Note: the PDK is modified. The flow below ran on IHP SG13G2 with a modified .lib file, in which the cells' delays, pin capacitances and power were randomly rescaled. The results are therefore not those of the original IHP SG13G2. The other PDK files (.lef, .gds, wire RC) are unchanged.

[config.mk]
export PLATFORM = ihp-sg13g2
export DESIGN_NAME = arith_arbiter_flat
export DESIGN_NICKNAME = d
export VERILOG_FILES = /design/src/rtl/arith_arbiter_if.sv /design/src/rtl/arith_arbiter.sv /design/src/flat_wrapper.sv
export SDC_FILE = /design/constraint.sdc
export NUM_CORES = 1
export LEC_CHECK = 0
export BUFFER_PORTS_ARGS = -buffer_cell sg13g2_buf_2
export CORE_MARGIN = 20
export CORE_UTILIZATION = 50
export CTS_BUF_LIST = sg13g2_buf_16
export CTS_CLUSTER_SIZE = 8
export DETAILED_ROUTE_END_ITERATION = 7
export HOLD_SLACK_MARGIN = 0.06
export LIB_FILES = /design/modified/sg13g2_stdcell_typ_1p20V_25C.lib
export PLACE_DENSITY = 0.74
export SYNTH_ARGS = -nofsm -noshare
export SYNTH_HDL_FRONTEND = slang
export SYNTH_SLANG_ARGS = --single-unit
[constraint.sdc]
create_clock -name clk -period 2 [get_ports clk]
set_input_delay 0.2 -clock clk [delete_from_list [all_inputs] [get_ports clk]]
set_output_delay 0.2 -clock clk [all_outputs]
set_load 0.02 [all_outputs]
[src/rtl/arith_arbiter_if.sv]
// Handshake bundle for arith_arbiter: two request ports, one response channel and busy.
// The arbiter connects through the slave modport and requesters through the master modport.
interface arith_arbiter_if #(
  parameter int WIDTH = 8
);
  logic               req0_valid;
  logic               req0_ready;
  logic               req0_op;
  logic [WIDTH-1:0]   req0_a;
  logic [WIDTH-1:0]   req0_b;

  logic               req1_valid;
  logic               req1_ready;
  logic               req1_op;
  logic [WIDTH-1:0]   req1_a;
  logic [WIDTH-1:0]   req1_b;

  logic               rsp_valid;
  logic               rsp_ready;
  logic               rsp_id;
  logic               rsp_op;
  logic [2*WIDTH-1:0] rsp_result;
  logic               busy;

  modport master (
    output req0_valid, req0_op, req0_a, req0_b,
    output req1_valid, req1_op, req1_a, req1_b,
    output rsp_ready,
    input  req0_ready, req1_ready,
    input  rsp_valid, rsp_id, rsp_op, rsp_result, busy
  );

  modport slave (
    input  req0_valid, req0_op, req0_a, req0_b,
    input  req1_valid, req1_op, req1_a, req1_b,
    input  rsp_ready,
    output req0_ready, req1_ready,
    output rsp_valid, rsp_id, rsp_op, rsp_result, busy
  );
endinterface

[src/rtl/arith_arbiter.sv]
// Shared add/multiply unit for two requesters with round-robin arbitration.
// Add finishes in one cycle; multiply is a WIDTH-cycle shift-add loop.
module arith_arbiter #(
  parameter int WIDTH = 8
) (
  input  logic clk,
  input  logic rst_n,
  arith_arbiter_if.slave bus
);

  localparam int CW = $clog2(WIDTH + 1);

  localparam logic [1:0] S_IDLE = 2'd0;
  localparam logic [1:0] S_MUL  = 2'd1;
  localparam logic [1:0] S_RESP = 2'd2;

  logic [1:0]         state;
  logic               last_grant;
  logic               grant;
  logic               accept;
  logic               sel_op;
  logic [WIDTH-1:0]   sel_a;
  logic [WIDTH-1:0]   sel_b;

  logic [2*WIDTH-1:0] acc;
  logic [2*WIDTH-1:0] acc_next;
  logic [2*WIDTH-1:0] mcand;
  logic [WIDTH-1:0]   mplier;
  logic [CW-1:0]      count;

  logic               rsp_id_q;
  logic               rsp_op_q;
  logic [2*WIDTH-1:0] rsp_result_q;

  // Under contention the requester that did not win last time gets the grant.
  always_comb begin
    // NOTE: default assignment first so every path drives grant and no latch is inferred.
    grant = bus.req1_valid;
    if (bus.req0_valid && bus.req1_valid) grant = ~last_grant;
  end

  assign accept         = (state == S_IDLE) && (bus.req0_valid || bus.req1_valid);
  assign bus.req0_ready = accept && !grant;
  assign bus.req1_ready = accept && grant;

  assign sel_op = grant ? bus.req1_op : bus.req0_op;
  assign sel_a  = grant ? bus.req1_a  : bus.req0_a;
  assign sel_b  = grant ? bus.req1_b  : bus.req0_b;

  assign acc_next = mplier[0] ? acc + mcand : acc;

  always_ff @(posedge clk or negedge rst_n) begin
    if (!rst_n) begin
      state        <= S_IDLE;
      last_grant   <= 1'b1;
      acc          <= '0;
      mcand        <= '0;
      mplier       <= '0;
      count        <= '0;
      rsp_id_q     <= 1'b0;
      rsp_op_q     <= 1'b0;
      rsp_result_q <= '0;
    end else begin
      // NOTE: non-blocking assignments so every register sees the pre-edge values.
      case (state)
        S_IDLE: begin
          if (accept) begin
            last_grant <= grant;
            rsp_id_q   <= grant;
            rsp_op_q   <= sel_op;
            if (sel_op) begin
              acc    <= '0;
              mcand  <= {{WIDTH{1'b0}}, sel_a};
              mplier <= sel_b;
              count  <= '0;
              state  <= S_MUL;
            end else begin
              rsp_result_q <= {{WIDTH{1'b0}}, sel_a} + {{WIDTH{1'b0}}, sel_b};
              state        <= S_RESP;
            end
          end
        end
        S_MUL: begin
          acc    <= acc_next;
          mcand  <= mcand << 1;
          mplier <= mplier >> 1;
          count  <= count + CW'(1);
          // Always runs the full WIDTH iterations, even for zero operands.
          if (count == CW'(WIDTH - 1)) begin
            rsp_result_q <= acc_next;
            state        <= S_RESP;
          end
        end
        S_RESP: begin
          if (bus.rsp_ready) state <= S_IDLE;
        end
        default: state <= S_IDLE;
      endcase
    end
  end

  assign bus.rsp_valid  = (state == S_RESP);
  assign bus.busy       = (state != S_IDLE);
  assign bus.rsp_id     = rsp_id_q;
  assign bus.rsp_op     = rsp_op_q;
  assign bus.rsp_result = rsp_result_q;

endmodule
[src/flat_wrapper.sv]
// flat-port wrapper written by rule: the top's interface ports become plain ports
module arith_arbiter_flat 
#(
  parameter int WIDTH = 8
)
  (clk, rst_n, bus_req0_valid, bus_req0_op, bus_req0_a, bus_req0_b, bus_req1_valid, bus_req1_op, bus_req1_a, bus_req1_b, bus_rsp_ready, bus_req0_ready, bus_req1_ready, bus_rsp_valid, bus_rsp_id, bus_rsp_op, bus_rsp_result, bus_busy);
  arith_arbiter_if #(.WIDTH(WIDTH)) bus_i ();
  input  logic clk;
  input  logic rst_n;
  input wire logic [$bits(bus_i.req0_valid)-1:0] bus_req0_valid;
  input wire logic [$bits(bus_i.req0_op)-1:0] bus_req0_op;
  input wire logic [$bits(bus_i.req0_a)-1:0] bus_req0_a;
  input wire logic [$bits(bus_i.req0_b)-1:0] bus_req0_b;
  input wire logic [$bits(bus_i.req1_valid)-1:0] bus_req1_valid;
  input wire logic [$bits(bus_i.req1_op)-1:0] bus_req1_op;
  input wire logic [$bits(bus_i.req1_a)-1:0] bus_req1_a;
  input wire logic [$bits(bus_i.req1_b)-1:0] bus_req1_b;
  input wire logic [$bits(bus_i.rsp_ready)-1:0] bus_rsp_ready;
  output wire logic [$bits(bus_i.req0_ready)-1:0] bus_req0_ready;
  output wire logic [$bits(bus_i.req1_ready)-1:0] bus_req1_ready;
  output wire logic [$bits(bus_i.rsp_valid)-1:0] bus_rsp_valid;
  output wire logic [$bits(bus_i.rsp_id)-1:0] bus_rsp_id;
  output wire logic [$bits(bus_i.rsp_op)-1:0] bus_rsp_op;
  output wire logic [$bits(bus_i.rsp_result)-1:0] bus_rsp_result;
  output wire logic [$bits(bus_i.busy)-1:0] bus_busy;
  assign bus_i.req0_valid = bus_req0_valid;
  assign bus_i.req0_op = bus_req0_op;
  assign bus_i.req0_a = bus_req0_a;
  assign bus_i.req0_b = bus_req0_b;
  assign bus_i.req1_valid = bus_req1_valid;
  assign bus_i.req1_op = bus_req1_op;
  assign bus_i.req1_a = bus_req1_a;
  assign bus_i.req1_b = bus_req1_b;
  assign bus_i.rsp_ready = bus_rsp_ready;
  assign bus_req0_ready = bus_i.req0_ready;
  assign bus_req1_ready = bus_i.req1_ready;
  assign bus_rsp_valid = bus_i.rsp_valid;
  assign bus_rsp_id = bus_i.rsp_id;
  assign bus_rsp_op = bus_i.rsp_op;
  assign bus_rsp_result = bus_i.rsp_result;
  assign bus_busy = bus_i.busy;
  arith_arbiter #(.WIDTH(WIDTH)) u_core (.clk(clk), .rst_n(rst_n), .bus(bus_i));
endmodule
[ihp-sg13g2_excerpts/config.mk]
# Some lines of ihp-sg13g2/config.mk
# A value set with ?= is a default, which the design's own settings replace.
export DONT_USE_CELLS += \
sg13g2_lgcp_1 \
sg13g2_sighold \
sg13g2_slgcp_1 \
sg13g2_dfrbp_2
export CORE_MARGIN ?= 17.5
export PLACE_DENSITY ?= 0.65
export MIN_ROUTING_LAYER    ?= Metal2
export MAX_ROUTING_LAYER    ?= Metal5
[ihp-sg13g2_excerpts/tech.lef]
# Some lines of ihp-sg13g2/lef/sg13g2_tech.lef
LAYER Metal2
  TYPE ROUTING ;
  DIRECTION VERTICAL ;
  PITCH 0.48 ;
  WIDTH 0.20 ;
END Metal2
LAYER Metal3
  TYPE ROUTING ;
  DIRECTION HORIZONTAL ;
  PITCH 0.42 ;
  WIDTH 0.20 ;
END Metal3
LAYER Metal4
  TYPE ROUTING ;
  DIRECTION VERTICAL ;
  PITCH 0.48 ;
  WIDTH 0.20 ;
END Metal4
LAYER Metal5
  TYPE ROUTING ;
  DIRECTION HORIZONTAL ;
  PITCH 0.42 ;
  WIDTH 0.20 ;
END Metal5
# Some lines of ihp-sg13g2/lef/sg13g2_stdcell.lef
SITE CoreSite
  CLASS CORE ;
  SIZE 0.48 BY 3.78 ;
END CoreSite
[ihp-sg13g2_excerpts/setRC.tcl]
# Some lines of ihp-sg13g2/setRC.tcl
# kohm/um and pF/um, for estimates until the routed wires are extracted.
set_layer_rc -layer Metal2 -resistance 2.53519E-03 -capacitance 1.69121E-04
set_layer_rc -layer Metal3 -resistance 1.54329E-03 -capacitance 1.82832E-04
set_layer_rc -layer Metal4 -resistance 6.31424E-04 -capacitance 1.66454E-04
set_layer_rc -layer Metal5 -resistance 6.84051E-04 -capacitance 8.57431E-05
set_wire_rc -signal -resistance 2.07259E-03 -capacitance 1.73072E-04
set_wire_rc -clock -resistance 2.48603E-03 -capacitance 1.44812E-04
[ihp-sg13g2_excerpts/modified/cells.lib]
/* modified .lib: these are not the original PDK's values */
/* An excerpt, not the whole library; the values are the modified ones that the flow read. Cells:
   for some kinds of gate, the type with the most total area after synthesis of the first run. Some
   cells of the worst setup path after layout of the first run are included. Delay tables are given
   for some arcs of that path, cut to the rows and columns near its slews and loads. Of an arc's
   conditions, only those that set its delay on the path are kept. The other tables are samples, cut
   to their first index points. Other cells, attributes and tables are omitted. */
/* /design/modified/sg13g2_stdcell_typ_1p20V_25C.lib (modified) */
library (sg13g2_stdcell_typ_1p20V_25C) {
  delay_model : table_lookup;
  capacitive_load_unit (1,pf);
  leakage_power_unit : "1pW";
  time_unit : "1ns";
  voltage_unit : "1V";
  input_threshold_pct_fall : 50;
  input_threshold_pct_rise : 50;
  nom_voltage : 1.2;
  output_threshold_pct_fall : 50;
  output_threshold_pct_rise : 50;
  slew_lower_threshold_pct_fall : 20;
  slew_lower_threshold_pct_rise : 20;
  slew_upper_threshold_pct_fall : 80;
  slew_upper_threshold_pct_rise : 80;
  power_lut_template (POWER_7x7ds1) {
    variable_1 : input_transition_time;
    variable_2 : total_output_net_capacitance;
  }
  lu_table_template (TIMING_DELAY_7x7ds1) {
    variable_1 : input_net_transition;
    variable_2 : total_output_net_capacitance;
  }
  power_lut_template (passive_POWER_7x1ds1) {
    variable_1 : input_transition_time;
  }
  cell (sg13g2_a21oi_1) {
    area : 9.072;
    cell_leakage_power : 144.241;
    pin (Y) {
      direction : "output";
      function : "!((A1*A2)+B1)";
      max_capacitance : 0.3;
    }
    pin (A1) {
      direction : "input";
      capacitance : 0.00340573;
    }
    pin (A2) {
      direction : "input";
      capacitance : 0.00344592;
    }
    pin (B1) {
      direction : "input";
      capacitance : 0.00325247;
    }
  }
  cell (sg13g2_a221oi_1) {
    area : 14.5152;
    pin (Y) {
      direction : "output";
      function : "!((A1*A2)+(B1*B2)+C1)";
      max_capacitance : 0.3;
      timing () {
        related_pin : "B1";
        timing_sense : negative_unate;
        timing_type : combinational;
        when : "(A1 * !A2 * B2 * !C1)";
        cell_fall (TIMING_DELAY_7x7ds1) {
          index_1 ("0.0186, 0.0966, 0.174, 0.3294");
          index_2 ("0.001, 0.0234, 0.039");
          values ( \
            "0.0434138, 0.133516, 0.194728", \
            "0.0733734, 0.173724, 0.235357", \
            "0.0924444, 0.209209, 0.274031", \
            "0.119007, 0.26574, 0.340784" \
          );
        }
      }
    }
    pin (A1) {
      direction : "input";
      capacitance : 0.0033522;
    }
    pin (A2) {
      direction : "input";
      capacitance : 0.00339279;
    }
    pin (B1) {
      direction : "input";
      capacitance : 0.00330472;
    }
    pin (B2) {
      direction : "input";
      capacitance : 0.00341327;
    }
    pin (C1) {
      direction : "input";
      capacitance : 0.00322717;
    }
  }
  cell (sg13g2_and2_1) {
    area : 9.072;
    cell_leakage_power : 255.955;
    pin (X) {
      direction : "output";
      function : "(A*B)";
      max_capacitance : 0.3;
    }
    pin (A) {
      direction : "input";
      capacitance : 0.00256799;
    }
    pin (B) {
      direction : "input";
      capacitance : 0.00256148;
    }
  }
  cell (sg13g2_and4_2) {
    area : 16.3296;
    pin (X) {
      direction : "output";
      function : "(A*B*C*D)";
      max_capacitance : 0.6;
      timing () {
        related_pin : "A";
        timing_sense : positive_unate;
        timing_type : combinational;
        cell_fall (TIMING_DELAY_7x7ds1) {
          index_1 ("0.0186, 0.0966, 0.174");
          index_2 ("0.001, 0.0468");
          values ( \
            "0.0727676, 0.135862", \
            "0.11075, 0.174827", \
            "0.137024, 0.203477" \
          );
        }
      }
    }
    pin (A) {
      direction : "input";
      capacitance : 0.00239741;
    }
    pin (B) {
      direction : "input";
      capacitance : 0.00251751;
    }
    pin (C) {
      direction : "input";
      capacitance : 0.00251529;
    }
    pin (D) {
      direction : "input";
      capacitance : 0.00252207;
    }
  }
  cell (sg13g2_buf_2) {
    area : 9.072;
    pin (X) {
      direction : "output";
      function : "A";
      max_capacitance : 0.6;
      timing () {
        related_pin : "A";
        timing_sense : positive_unate;
        timing_type : combinational;
        cell_rise (TIMING_DELAY_7x7ds1) {
          index_1 ("0.0966, 0.174, 0.3294");
          index_2 ("0.001, 0.0468, 0.078");
          values ( \
            "0.121561, 0.21414, 0.270972", \
            "0.153053, 0.247558, 0.304477", \
            "0.19863, 0.298632, 0.354624" \
          );
        }
      }
    }
    pin (A) {
      direction : "input";
      capacitance : 0.00290738;
    }
  }
  cell (sg13g2_buf_8) {
    area : 23.5872;
    cell_leakage_power : 1149.87;
    pin (X) {
      direction : "output";
      function : "A";
      max_capacitance : 2.4;
    }
    pin (A) {
      direction : "input";
      capacitance : 0.00950802;
    }
  }
  cell (sg13g2_dfrbpq_1) {
    area : 48.9888;
    cell_leakage_power : 617.724;
    pin (Q) {
      direction : "output";
      function : "IQ";
      max_capacitance : 0.3;
    }
    pin (CLK) {
      direction : "input";
      capacitance : 0.00340671;
      internal_power () {
        rise_power (passive_POWER_7x1ds1) {
          index_1 ("0.0186, 0.0966");
          values ( \
            "0.00983165, 0.00948784" \
          );
        }
      }
    }
    pin (D) {
      direction : "input";
      capacitance : 0.00174613;
    }
    pin (RESET_B) {
      direction : "input";
      capacitance : 0.00625659;
    }
    ff (IQ,IQN) {
      clear : "RESET_B'";
      clocked_on : "CLK";
      next_state : "D";
    }
  }
  cell (sg13g2_dfrbpq_2) {
    area : 50.8032;
    pin (Q) {
      direction : "output";
      function : "IQ";
      max_capacitance : 0.6;
      timing () {
        related_pin : "CLK";
        timing_sense : non_unate;
        timing_type : rising_edge;
        cell_fall (TIMING_DELAY_7x7ds1) {
          index_1 ("0.0186, 0.0966");
          index_2 ("0.001, 0.0468");
          values ( \
            "0.193483, 0.265836", \
            "0.237073, 0.309342" \
          );
        }
      }
    }
    pin (CLK) {
      direction : "input";
      capacitance : 0.00341824;
    }
    pin (D) {
      direction : "input";
      capacitance : 0.00175063;
    }
    pin (RESET_B) {
      direction : "input";
      capacitance : 0.00631079;
    }
    ff (IQ,IQN) {
      clear : "RESET_B'";
      clocked_on : "CLK";
      next_state : "D";
    }
  }
  cell (sg13g2_inv_1) {
    area : 5.4432;
    cell_leakage_power : 106.475;
    pin (Y) {
      direction : "output";
      function : "!(A)";
      max_capacitance : 0.3;
      timing () {
        related_pin : "A";
        timing_sense : negative_unate;
        timing_type : combinational;
        cell_rise (TIMING_DELAY_7x7ds1) {
          index_1 ("0.0186, 0.0966");
          index_2 ("0.001, 0.0234, 0.039");
          values ( \
            "0.0150122, 0.0619747, 0.09354", \
            "0.0290784, 0.0929867, 0.12581" \
          );
        }
      }
    }
    pin (A) {
      direction : "input";
      capacitance : 0.00326889;
    }
  }
  cell (sg13g2_mux2_1) {
    area : 18.144;
    cell_leakage_power : 302.997;
    pin (X) {
      direction : "output";
      function : "(!S*A0)+(S*A1)";
      max_capacitance : 0.3;
      timing () {
        related_pin : "A0";
        timing_sense : positive_unate;
        timing_type : combinational;
        cell_rise (TIMING_DELAY_7x7ds1) {
          index_1 ("0.0186, 0.0966");
          index_2 ("0.001, 0.0234, 0.039");
          values ( \
            "0.0917597, 0.173782, 0.225339", \
            "0.133007, 0.215416, 0.267085" \
          );
        }
      }
    }
    pin (A0) {
      direction : "input";
      capacitance : 0.00367033;
    }
    pin (A1) {
      direction : "input";
      capacitance : 0.00380769;
    }
    pin (S) {
      direction : "input";
      capacitance : 0.00666641;
    }
  }
  cell (sg13g2_nand2_1) {
    area : 7.2576;
    cell_leakage_power : 156.804;
    pin (Y) {
      direction : "output";
      function : "!(A*B)";
      max_capacitance : 0.3;
      timing () {
        related_pin : "A";
        timing_sense : negative_unate;
        timing_type : combinational;
        cell_rise (TIMING_DELAY_7x7ds1) {
          index_1 ("0.0186, 0.0966, 0.174");
          index_2 ("0.001, 0.0234, 0.039");
          values ( \
            "0.016357, 0.0625394, 0.0936691", \
            "0.031468, 0.0932494, 0.12549", \
            "0.0390091, 0.117582, 0.153672" \
          );
        }
      }
      internal_power () {
        related_pin : "B";
        rise_power (POWER_7x7ds1) {
          index_1 ("0.0186, 0.0966, 0.174");
          index_2 ("0.001, 0.0234, 0.039");
          values ( \
            "0.00214833, 0.00231082, 0.00228364", \
            "0.00198032, 0.00216089, 0.00216662", \
            "0.00210844, 0.00209298, 0.00213385" \
          );
        }
      }
    }
    pin (A) {
      direction : "input";
      capacitance : 0.00395372;
    }
    pin (B) {
      direction : "input";
      capacitance : 0.00408002;
    }
  }
  cell (sg13g2_nor2_1) {
    area : 7.2576;
    cell_leakage_power : 95.362;
    pin (Y) {
      direction : "output";
      function : "!(A+B)";
      max_capacitance : 0.3;
    }
    pin (A) {
      direction : "input";
      capacitance : 0.00407451;
    }
    pin (B) {
      direction : "input";
      capacitance : 0.00391154;
    }
  }
  cell (sg13g2_nor3_2) {
    area : 16.3296;
    pin (Y) {
      direction : "output";
      function : "!(A+B+C)";
      max_capacitance : 0.6;
      timing () {
        related_pin : "C";
        timing_sense : negative_unate;
        timing_type : combinational;
        cell_fall (TIMING_DELAY_7x7ds1) {
          index_1 ("0.0966, 0.174");
          index_2 ("0.001, 0.0468");
          values ( \
            "0.0538042, 0.150612", \
            "0.0674443, 0.193684" \
          );
        }
      }
    }
    pin (A) {
      direction : "input";
      capacitance : 0.00771798;
    }
    pin (B) {
      direction : "input";
      capacitance : 0.00770741;
    }
    pin (C) {
      direction : "input";
      capacitance : 0.00746628;
    }
  }
  cell (sg13g2_o21ai_1) {
    area : 9.072;
    cell_leakage_power : 200.091;
    pin (Y) {
      direction : "output";
      function : "!((A1+A2)*B1)";
      max_capacitance : 0.3;
      timing () {
        related_pin : "A2";
        timing_sense : negative_unate;
        timing_type : combinational;
        cell_fall (TIMING_DELAY_7x7ds1) {
          index_1 ("0.0966, 0.174");
          index_2 ("0.001, 0.0234, 0.039");
          values ( \
            "0.0575604, 0.155242, 0.215056", \
            "0.0692496, 0.18184, 0.24449" \
          );
        }
      }
      internal_power () {
        related_pin : "B1";
        rise_power (POWER_7x7ds1) {
          index_1 ("0.0186, 0.0966");
          index_2 ("0.001, 0.0234, 0.039");
          values ( \
            "0.001519, 0.00197964, 0.0019728", \
            "0.00138144, 0.00176794, 0.00180289" \
          );
        }
      }
    }
    pin (A1) {
      direction : "input";
      capacitance : 0.003911;
    }
    pin (A2) {
      direction : "input";
      capacitance : 0.0038751;
    }
    pin (B1) {
      direction : "input";
      capacitance : 0.00372317;
    }
  }
  cell (sg13g2_or3_1) {
    area : 12.7008;
    cell_leakage_power : 209.708;
    pin (X) {
      direction : "output";
      function : "(A+B+C)";
      max_capacitance : 0.3;
    }
    pin (A) {
      direction : "input";
      capacitance : 0.00306119;
    }
    pin (B) {
      direction : "input";
      capacitance : 0.0029826;
    }
    pin (C) {
      direction : "input";
      capacitance : 0.00283563;
    }
  }
  cell (sg13g2_or4_1) {
    area : 14.5152;
    pin (X) {
      direction : "output";
      function : "(A+B+C+D)";
      max_capacitance : 0.3;
      timing () {
        related_pin : "D";
        timing_sense : positive_unate;
        timing_type : combinational;
        cell_fall (TIMING_DELAY_7x7ds1) {
          index_1 ("0.0966, 0.174");
          index_2 ("0.001, 0.0234, 0.039");
          values ( \
            "0.20822, 0.317065, 0.36896", \
            "0.238185, 0.347529, 0.399805" \
          );
        }
      }
    }
    pin (A) {
      direction : "input";
      capacitance : 0.00305366;
    }
    pin (B) {
      direction : "input";
      capacitance : 0.00294664;
    }
    pin (C) {
      direction : "input";
      capacitance : 0.00290798;
    }
    pin (D) {
      direction : "input";
      capacitance : 0.0028111;
    }
  }
  cell (sg13g2_xnor2_1) {
    area : 14.5152;
    cell_leakage_power : 225.93;
    pin (Y) {
      direction : "output";
      function : "!(A^B)";
      max_capacitance : 0.3;
    }
    pin (A) {
      direction : "input";
      capacitance : 0.00624019;
    }
    pin (B) {
      direction : "input";
      capacitance : 0.00564802;
    }
  }
  cell (sg13g2_xor2_1) {
    area : 14.5152;
    pin (X) {
      direction : "output";
      function : "(A^B)";
      max_capacitance : 0.3;
      timing () {
        related_pin : "B";
        timing_sense : positive_unate;
        timing_type : combinational;
        when : "!A";
        cell_rise (TIMING_DELAY_7x7ds1) {
          index_1 ("0.0966, 0.174, 0.3294");
          index_2 ("0.001, 0.0234");
          values ( \
            "0.13272, 0.296045", \
            "0.159335, 0.322755", \
            "0.19863, 0.362451" \
          );
        }
      }
    }
    pin (A) {
      direction : "input";
      capacitance : 0.00637725;
    }
    pin (B) {
      direction : "input";
      capacitance : 0.00570053;
    }
  }
}
(results with the modified .lib)
* Cells and area after synthesis of the first run, for the excerpt's cell types *
instances and area
  cell type                      number  total area (µm²)
  dfrbpq_1                       65      3184.3
  o21ai_1                        61      553.4
  nand2_1                        69      500.8
  a21oi_1                        43      390.1
  xnor2_1                        23      333.8
  mux2_1                         18      326.6
  nor2_1                         43      312.1
  xor2_1                         15      217.7
  buf_8                          9       212.3
  and2_1                         22      199.6
  inv_1                          34      185.1
  a221oi_1                       11      159.7
  or3_1                          7       88.9
  buf_2                          7       63.5
  and4_2                         2       32.7
  nor3_2                         1       16.3
  or4_1                          1       14.5
  types not in the excerpt (19)  153     1637.7
  all cells                      584     8429.0

* Cell delays on the worst setup path of the routed design of the first run *
Extracted parasitics: loads include the wires, and delays are computed at the effective capacitance, not at the whole load.

start of the path
  kind = register to register
  launch clock arrival = 0.2923 ns

arcs
  cell type  timing arc  edges       input wire delay (ns)  slew at the input (ns)  fanout  load (pF)  cell delay (ns)  arrival at the output (ns)
  dfrbpq_2   CLK->Q      rise->fall  0.0000                 0.0321                  4       0.0163     0.2252           0.5175
  and2_2     B->X        fall->fall  0.0001                 0.0438                  3       0.0152     0.1031           0.6207
  a221oi_1   B1->Y       fall->rise  0.0002                 0.0366                  1       0.0047     0.1284           0.7493
  a221oi_1   B1->Y       rise->fall  0.0000                 0.1213                  4       0.0136     0.1388           0.8882
  or4_1      D->X        fall->fall  0.0001                 0.1160                  3       0.0134     0.2760           1.1643
  and4_2     A->X        fall->fall  0.0001                 0.0939                  2       0.0119     0.1247           1.2891
  nor4_2     B->Y        fall->rise  0.0001                 0.0362                  1       0.0055     0.1728           1.4621
  buf_2      A->X        rise->rise  0.0001                 0.1495                  3       0.0308     0.2038           1.6659
  nor3_2     C->Y        rise->fall  0.0007                 0.0971                  1       0.0092     0.0712           1.7377
  nor4_2     B->Y        fall->rise  0.0001                 0.0721                  1       0.0065     0.1948           1.9327
  xor2_1     B->X        rise->rise  0.0000                 0.1539                  2       0.0118     0.2313           2.1640
  o21ai_1    A2->Y       rise->fall  0.0001                 0.1538                  1       0.0034     0.0776           2.2418

at the end point
  arrival = 2.2418 ns
  data required time = 2.1592 ns
  setup slack = -0.0826 ns

(results with the modified .lib)
==> run summary, run 1 <==
The core region is 16,200 um^2. The classification of the worst setup path is register to register. For the setup slack of the critical path after layout, the log shows -82.6 ps.

The congestion estimate from routability-driven global placement came to 0.556. The main flop type after synthesis was dfrbpq_1. The tools report the tightest slew margin relative to the limit as 0.857. Nature of the critical path startpoint: a register. For the worst setup path, the data required time is 2160 ps.

The number of antenna diodes in the final layout is 0. For the final routed database, the setup TNS stands at -484 ps. Across the run, the number of max-cap violations was 0.

The run gives 320 as the DRC marker count from the first detailed-route iteration. The run gives 0 as the number of antenna violations at the first check in global routing. Final-report max-slew violation count: 0.

The total power density per cell area works out to 684 nW/um^2. Compared with the post-synthesis result, the final layout area differs by 24.4%. The worst-margin pin slew is 358 ps, and the count of nets after finishing is 793. The cell type group with the largest total delay on the critical path was simple AND/OR/NAND/NOR gates.

Measured along the y axis, the die boundary spans 170 um. The run gives 2.53 mW as the net switching power. Before CTS, the worst setup slack after placement is -228 ps. Count of standard-cell rows: 33. Along the worst path, the maximum fanout reaches 4. The run gives 8430 um^2 as the post-synthesis instance area. The share of the synthesized area in the top cell type came out at 0.378.

The run gives 10,500 um^2 as the total non-filler cell area in the finished layout. The checks that failed: max-fanout violations, negative setup slack. The number of buffer and inverter stages on the critical path came out at 1. The logs give 5.47 mV for the peak supply drop and 0.649 for the final standard cell utilization of the core. The run gives 17 as the number of buffers created by CTS. The logs give 623 for the net count after synthesis and 7.18 mW for the overall power consumption. The run finished, with violations left.

Master cell of the clock root buffer: buf_16. The clock tree synthesis step divided the H-tree into 4 levels. The static leakage is 491 nW. Insertion delay to the later sink of the worst-skew pair: 300 ps. The logs give 2240 ps for the data arrival time of the critical path and 61 for the top-level I/O count. The path class of the tightest hold or removal check is input port to register. For the non-filler instance count after layout, the log shows 767. Most used standard cell by instance count after synthesis: nand2_1. The synthesized area divided by synthesized cell count came out at 14.4 um^2. The HPWL after detailed placement is 14,400 um. Once placement completed, the tool counted placed cells totaling 719. The first detailed-routing pass ran for 5 iterations. The run gives 0.257 as the part of the total power dissipated in the clock network. The largest individual stage delay along the critical path comes from the cell or4_1. The highest cell delay on the worst timing path was 280 ps; the total vias in the final route was 4,872.

Count of clock tree sinks: 65. The total overflow left after global routing is 0. The share of power burned in combinational logic came out at 0.395.

After synthesis, the most frequently instantiated cells are 69 x nand2_1, 65 x dfrbpq_1, 61 x o21ai_1. The die covers 28,800 um^2. Wires add up to 18,800 um.

The tools report the via count of the first global-routing pass as 4,770. The signal on the critical path passes through and2_2 > a221oi_1 > a221oi_1 > or4_1 > and4_2 > nor4_2 > buf_2 > nor3_2 > nor4_2 > xor2_1 > o21ai_1. The run gives 1 as the number of synthesis warnings. The clock passes through at most 2 buffers. The run gives 0 as the remaining design rule violation count. The die span in x works out to 170 um.

Register area share after synthesis: 0.378. The sequential share of power was 0.348; the share of the clock period used by the worst path after layout was 1.04. The max-fanout violation count came out at 1. The count of nets left with antenna violations once routing finished came out at 0. Count of inserted tapcells: 0. In this run the tool buffered the top-level ports with 60 buffer cells. STA classifies the critical path endpoint as a register. Synthesis handed over a netlist of 584 instances. Top achievable clock speed: 0.480 GHz.

The clock transition time at the flip-flop clock pins of the worst setup and hold paths was 30 ps; the switching share of power was 0.353. Fill cells in the final layout number 826. The maximum number of pins on one net before global-route repair is 17.

The first global-routing pass estimated 30,200 um of wire. Clock period minus final worst setup slack: 2080 ps. Yosys attributes the largest share of cell area to dfrbpq_1 38%, o21ai_1 6.6%, nand2_1 5.9%. Setup violations remaining at the end of the flow were counted as 10. Dividing the detail-routed via count by the number of cells gives 6.35. TritonCTS built the clock tree.

The synthesized netlist contains 36 unique library cells. On the final layout, the worst clock skew is 7.53 ps. The internal power of the cells totals 4.65 mW. Dividing the detail-routed wire length by the instance count gives 24.5 um. The total global routing track utilization is 0.0908.

Across all hold checks on the routed design, the worst slack comes to 158 ps. The tools report the total placed instance area as 9450 um^2. The number of hold violations in the final report is 0.

The tools report the effective utilization at floorplan as 0.521. Setup repair after global routing could not meet its margin everywhere. Synthesis inferred 65 register bits. The fraction of layout cells with a size suffix above 1 came out at 0.179. dfrbpq_1 takes more of the synthesized area than any other cell. The number of hold buffers added after CTS was 0.
-- per-layer routing --
| layer | routed length (um) | global-route usage | part of all wire | vias up |
|---|---|---|---|---|
| Metal5 | 0 | 0 | 0 | - |
| Metal4 | 968 | 0.00287 | 0.051 | 0 |
| Metal2 | 9750 | 0.234 | 0.52 | 2269 |
| Metal1 | - | - | - | 2411 |
| Metal3 | 8090 | 0.138 | 0.43 | 192 |
-- tightest hold or removal path, cell delays in order --
cell,delay (ps)
buf_2,70
nor2b_1,40
o21ai_1,80
inv_1,20
-- cells by family after synthesis --
kind of cell	after synthesis	share of synthesized area
xor gates and xnor gates	38	0.0654
muxes	18	0.0387
and+or+nand+nor	226	0.238
buffers and inverters	81	0.0908
AOI/OAI and AO/OA	156	0.189
DFF	65	0.378
-- final timing paths --
check,startpoint,endpoint,slack [ps],cells after the start
setup / recovery,u_core.acc[0],u_core.acc[15],-80,11
hold / removal,bus_rsp_ready,u_core.state[1],160,4
setup reg to reg,u_core.acc[0],u_core.acc[15],-80,11
hold reg to reg,u_core.bus.rsp_result[4],u_core.bus.rsp_result[4],310,2
max in group asynchronous,rst_n,u_core.bus.rsp_result[14],1090,3
min in group asynchronous,rst_n,u_core.acc[3],390,2
-- placed cells by master (no fill, tap or decap), drive strengths merged --
cell type / Yosys / routed
or4: 2 / 2
nor4: 6 / 6
nand2: 69 / 69
a221oi: 11 / 11
nor2: 44 / 44
inv: 34 / 49
o21ai: 61 / 61
buf: 47 / 215
nand3: 22 / 22
a21oi: 44 / 44
xnor2: 23 / 23
nor3: 15 / 15
nor2b: 5 / 5
nand4: 10 / 10
nand3b: 1 / 1
or3: 7 / 7
dfrbpq: 65 / 65
or2: 11 / 11
nand2b: 7 / 7
and3: 2 / 2
a21o: 22 / 22
xor2: 15 / 15
a22oi: 18 / 18
and2: 23 / 23
and4: 2 / 2
mux2: 18 / 18
-- layout make-up --
| class | count | area [um^2] | area share |
|---|---|---|---|
| Clock buffer | 17 | 771 | 0.0735 |
| Sequential cell | 65 | 3200 | 0.305 |
| Clock inverter | 15 | 81.6 | 0.00778 |
| Timing Repair Buffer | 198 | 1710 | 0.163 |
| Inverter | 34 | 185 | 0.0176 |
| Multi-Input combinational cell | 438 | 4550 | 0.433 |
-- registers in the layout (all words and copies together) (netlist names) --
register and count:
u_core.acc 16, u_core.bus.rsp_result 16, u_core.mcand 16, u_core.mplier 8, u_core.count 4, u_core.state 2, u_core.bus.rsp_id 1, u_core.bus.rsp_op 1
u_core.last_grant 1
-- power groups by stage --
| stage | Combinational (mW) | Clock [mW] | Sequential (mW) |
|---|---|---|---|
| 6_report | 2.84 | 1.85 | 2.49 |
| 5_1_grt | 3.09 | 1.93 | 2.54 |
| 4_1_cts | 2.79 | 1.87 | 2.49 |
| 3_5_place_dp | 2.72 | 0 | 2.50 |
| 3_3_place_gp | 2.63 | 0 | 2.48 |
| 2_1_floorplan | 1.93 | 0 | 2.45 |
-- timing repair --
item / CTS / global route
pin swaps: 31 / 22
setup endpoints to repair: 12 / 21
setup buffers: 9 / 8
gates cloned: 0 / 0
gates resized for setup: 14 / 3
(Power assumes the default switching activity.)
==> run 2, diff against run 1 <==
--- a/config.mk
+++ b/config.mk
@@ -7,13 +7,12 @@
 export LEC_CHECK = 0
 export BUFFER_PORTS_ARGS = -buffer_cell sg13g2_buf_2
 export CORE_MARGIN = 20
-export CORE_UTILIZATION = 50
+export CORE_UTILIZATION = 40
 export CTS_BUF_LIST = sg13g2_buf_16
 export CTS_CLUSTER_SIZE = 8
 export DETAILED_ROUTE_END_ITERATION = 7
 export HOLD_SLACK_MARGIN = 0.06
 export LIB_FILES = /design/modified/sg13g2_stdcell_typ_1p20V_25C.lib
-export PLACE_DENSITY = 0.74
 export SYNTH_ARGS = -nofsm -noshare
 export SYNTH_HDL_FRONTEND = slang
 export SYNTH_SLANG_ARGS = --single-unit
(results with the modified .lib)
==> run 2 against run 1 <==
The run still ends with max-fanout violations, negative setup slack unresolved. Die area grew 19%. Clock-buffer cell count is the same. Global-route usage shrank 1.6 points. Register-to-register slack is essentially flat. Clock skew grew 18 ps. Core utilization shrank 14 points. Clock power is essentially flat. Critical path depth shrank 1. Non-clock buffer count shrank 18. First-iteration DRC count grew 0.94%. Cell count shrank 2.3%. Power shrank 1.6%.
==> run summary, run 2 (same netlist as run 1, synthesis figures left out) <==
The part of the total power dissipated in the clock network is 0.263, and the first-pass GRT wire length is 29,200 um. Detailed-router iteration count before antenna repair: 5. The tools report the clock tree skew after final layout as 25.9 ps.

The final layout contains routed wiring with a total length of 18,600 um. Clock tree synthesis found a total of 65 sinks. For this design, the CTS-stage hold fixing added 0 buffers. Cell type group with the largest total delay on the critical path: compound AO/OA/AOI/OAI gates. The logs give 0.0745 for the total global routing track utilization and 1 for the max-fanout violation count. Before CTS, the worst setup slack after placement is -200 ps. The library cells used most frequently in the layout, excluding fill and tap cells, are 93 x buf_1, 78 x buf_2, 69 x nand2_1. The smallest clock period supported by the final layout is computed as 2090 ps.

IR analysis of the VDD net gives a maximum drop of 11.8 mV. Clock-pin slew was measured on the worst setup and hold paths at 30 ps. The run gives 749 as the non-filler instance count after layout. The share of power burned in combinational logic came out at 0.383. Derived from the worst setup path, the maximum achievable clock frequency is 0.478 GHz. The worst hold path belongs to the class input port to register. The H-tree was split into 4 levels. The run gives 34,300 um^2 as the full die area. Leaving out fill and tap cells, the most frequent cell in the layout is buf_1. The worst-margin pin slew came out at 353 ps. In this run the horizontal extent of the chip is 185 um.

Max-cap violations in this run came to 0. For the global route total overflow, the log shows 0. The net count of the finished layout is 775. Setup repair after global routing could not meet its margin everywhere.

The last weighted congestion value of the routability-driven placer came out at 0.525. Among the stages of the critical path, the cell type that occurs most often is a221oi_1. The number of buffers created by CTS is 17, and the count of inserted tapcells is 0. The run gives 20,300 um^2 as the total core area. After detailed routing, the average wire length per cell comes to 24.8 um.

For the worst setup path, the data required time is 2160 ps. Static leakage: 745 nW. TritonCTS built the clock tree. The die is 185 um tall. The highest cell delay on the worst timing path works out to 290 ps. The net switching power is 2.48 mW, and the HPWL after detailed placement is 14,500 um.

The tightest slew margin relative to the limit is 0.859, and the count of standard-cell rows is 37. The run finished, with violations left. Per-cell via count in the routed design: 6.14. Together, buffers and inverters on the worst path number 0. The final reports fail on max-fanout violations, negative setup slack.

The number of I/O port buffers was 60. The signal on the critical path passes through and2_2 > a221oi_1 > a221oi_1 > or4_1 > a22oi_1 > mux2_1 > xnor2_1 > a221oi_1 > nor3_1 > a21o_1. Internal power comes to 4.58 mW. The final-report max-slew violation count was 0; the cell total after placement was 707. The number of hold violations in the final report came out at 0. The tools report the effective utilization at floorplan as 0.416.

The run gives 0 as the number of antenna violations at the first check in global routing. For the worst setup path, the data arrival time is 2250 ps. The tools report the setup slack of the critical path after layout as -93.9 ps. The clock reaches the later pin of the worst-skew pair after 310 ps. The longest clock path from root to sink contains 2 buffers. The share of the clock period used by the worst path after layout works out to 1.05. STA classifies the critical path endpoint as a register. The slowest stage of the critical path belongs to the cell or4_1.

Area growth from synthesis to final layout: 22.8%. The tools report the top-level I/O count as 61. The via count of the first global-routing pass was 4,572; the remaining design rule violation count was 0. The DRC marker count from the first detailed-route iteration is 323, and the antenna cell count is 0. Setup violations remaining at the end of the flow were counted as 13. In this run the remaining antenna-violating nets after routing total 0. Sequential share of power: 0.353. STA classifies the critical path startpoint as a register. The fraction of layout cells with a size suffix above 1 was 0.182. Entering global routing, the biggest net connects 17 pins.

The routed layout has 4,598 vias. The highest net fanout along the worst path was 4. The switching share of power came out at 0.351. The cell sitting at the root of the clock tree is a buf_16.

For this design the ratio of total power to cell area is 682 nW/um^2. The classification of the worst setup path is register to register.
-- run 2: per-stage QoR --
step,hold slack (ps),util,power [mW],setup TNS (ps),instance area [um^2]
floorplan,287,-,4.38,-224,8450
global placement,298,0.461,5.07,-883,9360
detailed placement,303,0.461,5.16,-1720,9360
CTS,120,0.508,7.06,-463,10300
global route,126,0.511,7.45,-3070,10400
finish,139,0.511,7.06,-688,10400
-- run 2: worst min-delay path, stage by stage --
cell	delay, ps
buf_2	70
nor2b_1	40
o21ai_1	80
inv_1	20
-- run 2: final timing paths --
| check | from | end | slack [ps] | depth (start not counted) |
|---|---|---|---|---|
| max in group asynchronous | rst_n | u_core.acc[9] | 1050 | 3 |
| worst min-delay path | bus_rsp_ready | u_core.state[1] | 140 | 4 |
| worst max-delay path | u_core.mcand[0] | u_core.bus.rsp_result[8] | -90 | 10 |
| worst min register to register | u_core.bus.rsp_result[4] | u_core.bus.rsp_result[4] | 310 | 2 |
| min in group asynchronous | rst_n | u_core.bus.rsp_result[0] | 240 | 1 |
| worst max register to register | u_core.mcand[0] | u_core.bus.rsp_result[8] | -90 | 10 |
-- run 2: timing repair --
| action | in CTS | in global routing |
|---|---|---|
| pin swaps | 14 | 31 |
| endpoints found under the hold margin | 0 | 0 |
| setup buffers | 7 | 5 |
| resized for setup | 7 | 9 |
| endpoints found under the setup margin | 13 | 35 |
-- run 2: routing by layer --
layer	track usage	vias to the layer above	wire, um
Metal3	0.113	158	7960
Metal2	0.191	2067	9770
Metal5	0	-	0
Metal4	0.00291	0	863
Metal1	-	2373	-
-- run 2: area by class of cell --
type | instances | area, um^2
Fill cell | 1177 | 9920
Inverter | 34 | 185
Multi-Input combinational cell | 438 | 4560
Clock buffer | 17 | 771
Clock inverter | 15 | 81.6
Sequential cell | 65 | 3190
Timing Repair Buffer | 180 | 1570
-- run 2: power groups by stage --
stage          sequential [mW]  combinational (mW)  clock [mW]
2_1_floorplan             2.45                1.93           0
3_3_place_gp              2.49                2.58           0
3_5_place_dp              2.51                2.65           0
4_1_cts                   2.50                2.69        1.87
5_1_grt                   2.54                2.97        1.94
6_report                  2.49                2.71        1.86
==> run 3, diff against run 2 <==
--- a/config.mk
+++ b/config.mk
@@ -13,6 +13,7 @@
 export DETAILED_ROUTE_END_ITERATION = 7
 export HOLD_SLACK_MARGIN = 0.06
 export LIB_FILES = /design/modified/sg13g2_stdcell_typ_1p20V_25C.lib
+export MAX_ROUTING_LAYER = Metal4
 export SYNTH_ARGS = -nofsm -noshare
 export SYNTH_HDL_FRONTEND = slang
 export SYNTH_SLANG_ARGS = --single-unit
(results with the modified .lib)
==> run 3 against run 2 <==
The run still ends with max-fanout violations, negative setup slack unresolved. Maximum frequency fell by 0.31%. Clock-buffer cell count unchanged. Cell area up 0.11%. Clock power about the same. Hold slack gained 4.6 ps. Register-to-register slack is essentially flat. First-iteration DRC count shrank 1.2%. Die area unchanged. Flip-flop and latch count unchanged. Via count up 0.28%. Setup slack worse by 6.5 ps. Sequential power about the same. Critical path type unchanged. Largest cell class unchanged. Highest routed layer unchanged.
==> run summary, run 3 (same netlist as run 1, synthesis figures left out) <==
VDD sags by at most 11.8 mV. The run gives 0.416 as the effective utilization at floorplan. The slowest stage of the critical path belongs to the cell dfrbpq_1.

STA classifies the critical path startpoint as a register. The max-fanout violation count is 1. The share of power burned in combinational logic is 0.384. Clock tree synthesis selected as its root buffer the cell buf_16. The cell that appears most often on the critical path is and4_2.

The run gives -100 ps as the setup slack of the critical path after layout. The worst-margin pin slew is 350 ps. The first-pass GRT wire length is 29,200 um.

The share of the clock period used by the worst path after layout was 1.05; the part of the total power dissipated in the clock network was 0.262. In this run the worst path has a maximum fanout of 5. The critical path goes through nand4_1 > and4_2 > a221oi_1 > or4_1 > and4_2 > nor4_2 > buf_2 > nor3_2 > xnor2_1 > a21o_1 > a22oi_1.

For the clock tree skew after final layout, the log shows 9.20 ps. Setup repair after global routing could not meet its margin everywhere. Endpoint of the most critical register-to-register path: u_core.acc[14].

The worst reg2reg path depth is 11, and the static leakage is 745 nW. The floorplan step set the die height to 185 um. The checks that failed: max-fanout violations, negative setup slack. The detailed-route wire length per cell was 24.8 um. Per-cell via count in the routed design: 6.14. The fraction of layout cells with a size suffix above 1 is 0.180. The clock period minus final worst setup slack is 2100 ps, and the number of I/O port buffers is 60.

At the end of the flow, the number of nets in the layout was 777. Maximum number of buffers from clock root to sink: 2. The tightest min-delay check is of the input port to register type. The clock drives 65 sinks. Launch point of the critical path: u_core.acc[1]. Last weighted congestion value of the routability-driven placer: 0.653. The tools report the detailed-router iteration count before antenna repair as 4. Data on the critical path arrives at its endpoint at 2250 ps. The launch instance of the worst register-to-register path is u_core.acc[1]. The remaining design rule violation count is 0, and the die span in x is 185 um.

The worst setup path is of the register to register kind. During tapcell insertion the tool placed 0 well taps. The tools report the sum of routed wire length over all layers as 18,700 um. 0 antenna diodes ended up in the layout. After the first detailed-routing iteration, the DRC count stood at 319. The via count of the first global-routing pass is 4,582, and the global route total overflow is 0. Row generation in the floorplan step produced 37 rows.

Final standard cell utilization of the core: 0.511. Relative to the synthesized area, the layout overhead comes to 22.9%. The tools report the sequential share of power as 0.353. The die covers 34,300 um^2.

The register-to-register path setup slack is -100 ps. The top-level I/O count was 61; the final-report max-slew violation count was 0. Entering global routing, the biggest net connects 17 pins. After legalization and detailed placement, the total HPWL measured 14,500 um. The highest cell delay on the worst timing path was 260 ps; the net switching power was 2.48 mW. For this run, the top clock speed supported by timing is 0.476 GHz. TritonCTS built the clock tree. The number of antenna violations at the first check in global routing is 0. The tool flagged a number of max-cap violations equal to 0. The switching share of power was 0.351.

The total core area was 20,300 um^2. The library cell used most frequently in the layout, excluding fill and tap cells, is buf_1. STA classifies the critical path endpoint as a register. The run gives 4.58 mW as the internal power. The endpoint of the most critical setup path is u_core.acc[14].

The tools report the tightest slew margin relative to the limit as 0.860. The number of hold violations in the final report was 0. The clock transition time at the flip-flop clock pins of the worst setup and hold paths works out to 30 ps. The remaining antenna violation count is 0. For the number of buffers created by CTS, the log shows 17. The CTS H-tree depth came out at 4. The flow ran to the end, but the final reports show violations. The total vias in the final route was 4,611; the total power density per cell area was 681 nW/um^2. Data on the critical path is required at its endpoint by 2150 ps. Setup violations remaining at the end of the flow were counted as 12. Before CTS, the worst setup slack after placement is -200 ps. The tools report the insertion delay to the later sink of the worst-skew pair as 300 ps. The total global routing track utilization was 0.103.

In the layout the commonest cells are 95 x buf_1, 78 x buf_2, 69 x nand2_1. The number of hold buffers added after CTS was 0.
-- run 3: layout make-up --
| cell class | instances | area, um^2 |
|---|---|---|
| sequential | 65 | 3190 |
| clock buffer | 17 | 771 |
| timing repair buffer | 182 | 1580 |
| clock inverter | 15 | 81.6 |
| fill | 1175 | 9910 |
| multi-input combinational | 438 | 4550 |
| inverter | 34 | 185 |
-- run 3: through the flow --
step | instance area, um^2 | setup TNS, ps | cells | power, mW | hold slack, ps
detailed placement | 9360 | -1720 | 707 | 5.16 | 303
global route | 10400 | -2450 | 751 | 7.44 | 138
floorplan | 8450 | -224 | 584 | 4.38 | 287
global placement | 9360 | -883 | 707 | 5.07 | 298
CTS | 10300 | -463 | 746 | 7.06 | 120
finish | 10400 | -684 | 751 | 7.06 | 143
-- run 3: what timing repair did --
item,in CTS,in global routing
gates cloned,0,0
resized for setup,7,8
endpoints found under the setup margin,13,31
pin swaps,14,24
setup buffers,7,8
-- run 3: worst min path at each step --
stage,startpoint,endpoint,slack [ps],cells past startpoint
after CTS,bus_rsp_ready,u_core.state[1],120,4
after global routing,bus_rsp_ready,u_core.state[1],140,4
after global placement,u_core.mplier[2],u_core.mplier[2],300,2
final,bus_rsp_ready,u_core.state[1],140,4
after detailed placement,u_core.mplier[5],u_core.mplier[5],300,2
after floorplan,u_core.mplier[1],u_core.mplier[1],290,2
-- run 3: metal layers --
metal	GRT usage	routed length (um)	share of wire	vias up
Metal1	-	-	-	2375
Metal5	-	0	0	-
Metal3	0.113	8010	0.43	134
Metal4	0.00291	708	0.038	0
Metal2	0.191	9940	0.53	2102
-- run 3: worst max-delay path: cells and delay by family, from the launching register on --
family	cells	cell delay, ps
buffers and inverters	1	160
xor gates and xnor gates	1	250
AOI/OAI and AO/OA	3	460
DFF	1	260
and+or+nand+nor	6	820
-- run 3: power by group through the flow --
| stage | clock network (mW) | registers, mW | logic (mW) |
|---|---|---|---|
| after global routing | 1.93 | 2.54 | 2.97 |
| after CTS | 1.87 | 2.50 | 2.69 |
| final | 1.85 | 2.49 | 2.71 |
| after floorplan | 0 | 2.45 | 1.93 |
| after detailed placement | 0 | 2.51 | 2.65 |
| after global placement | 0 | 2.49 | 2.58 |
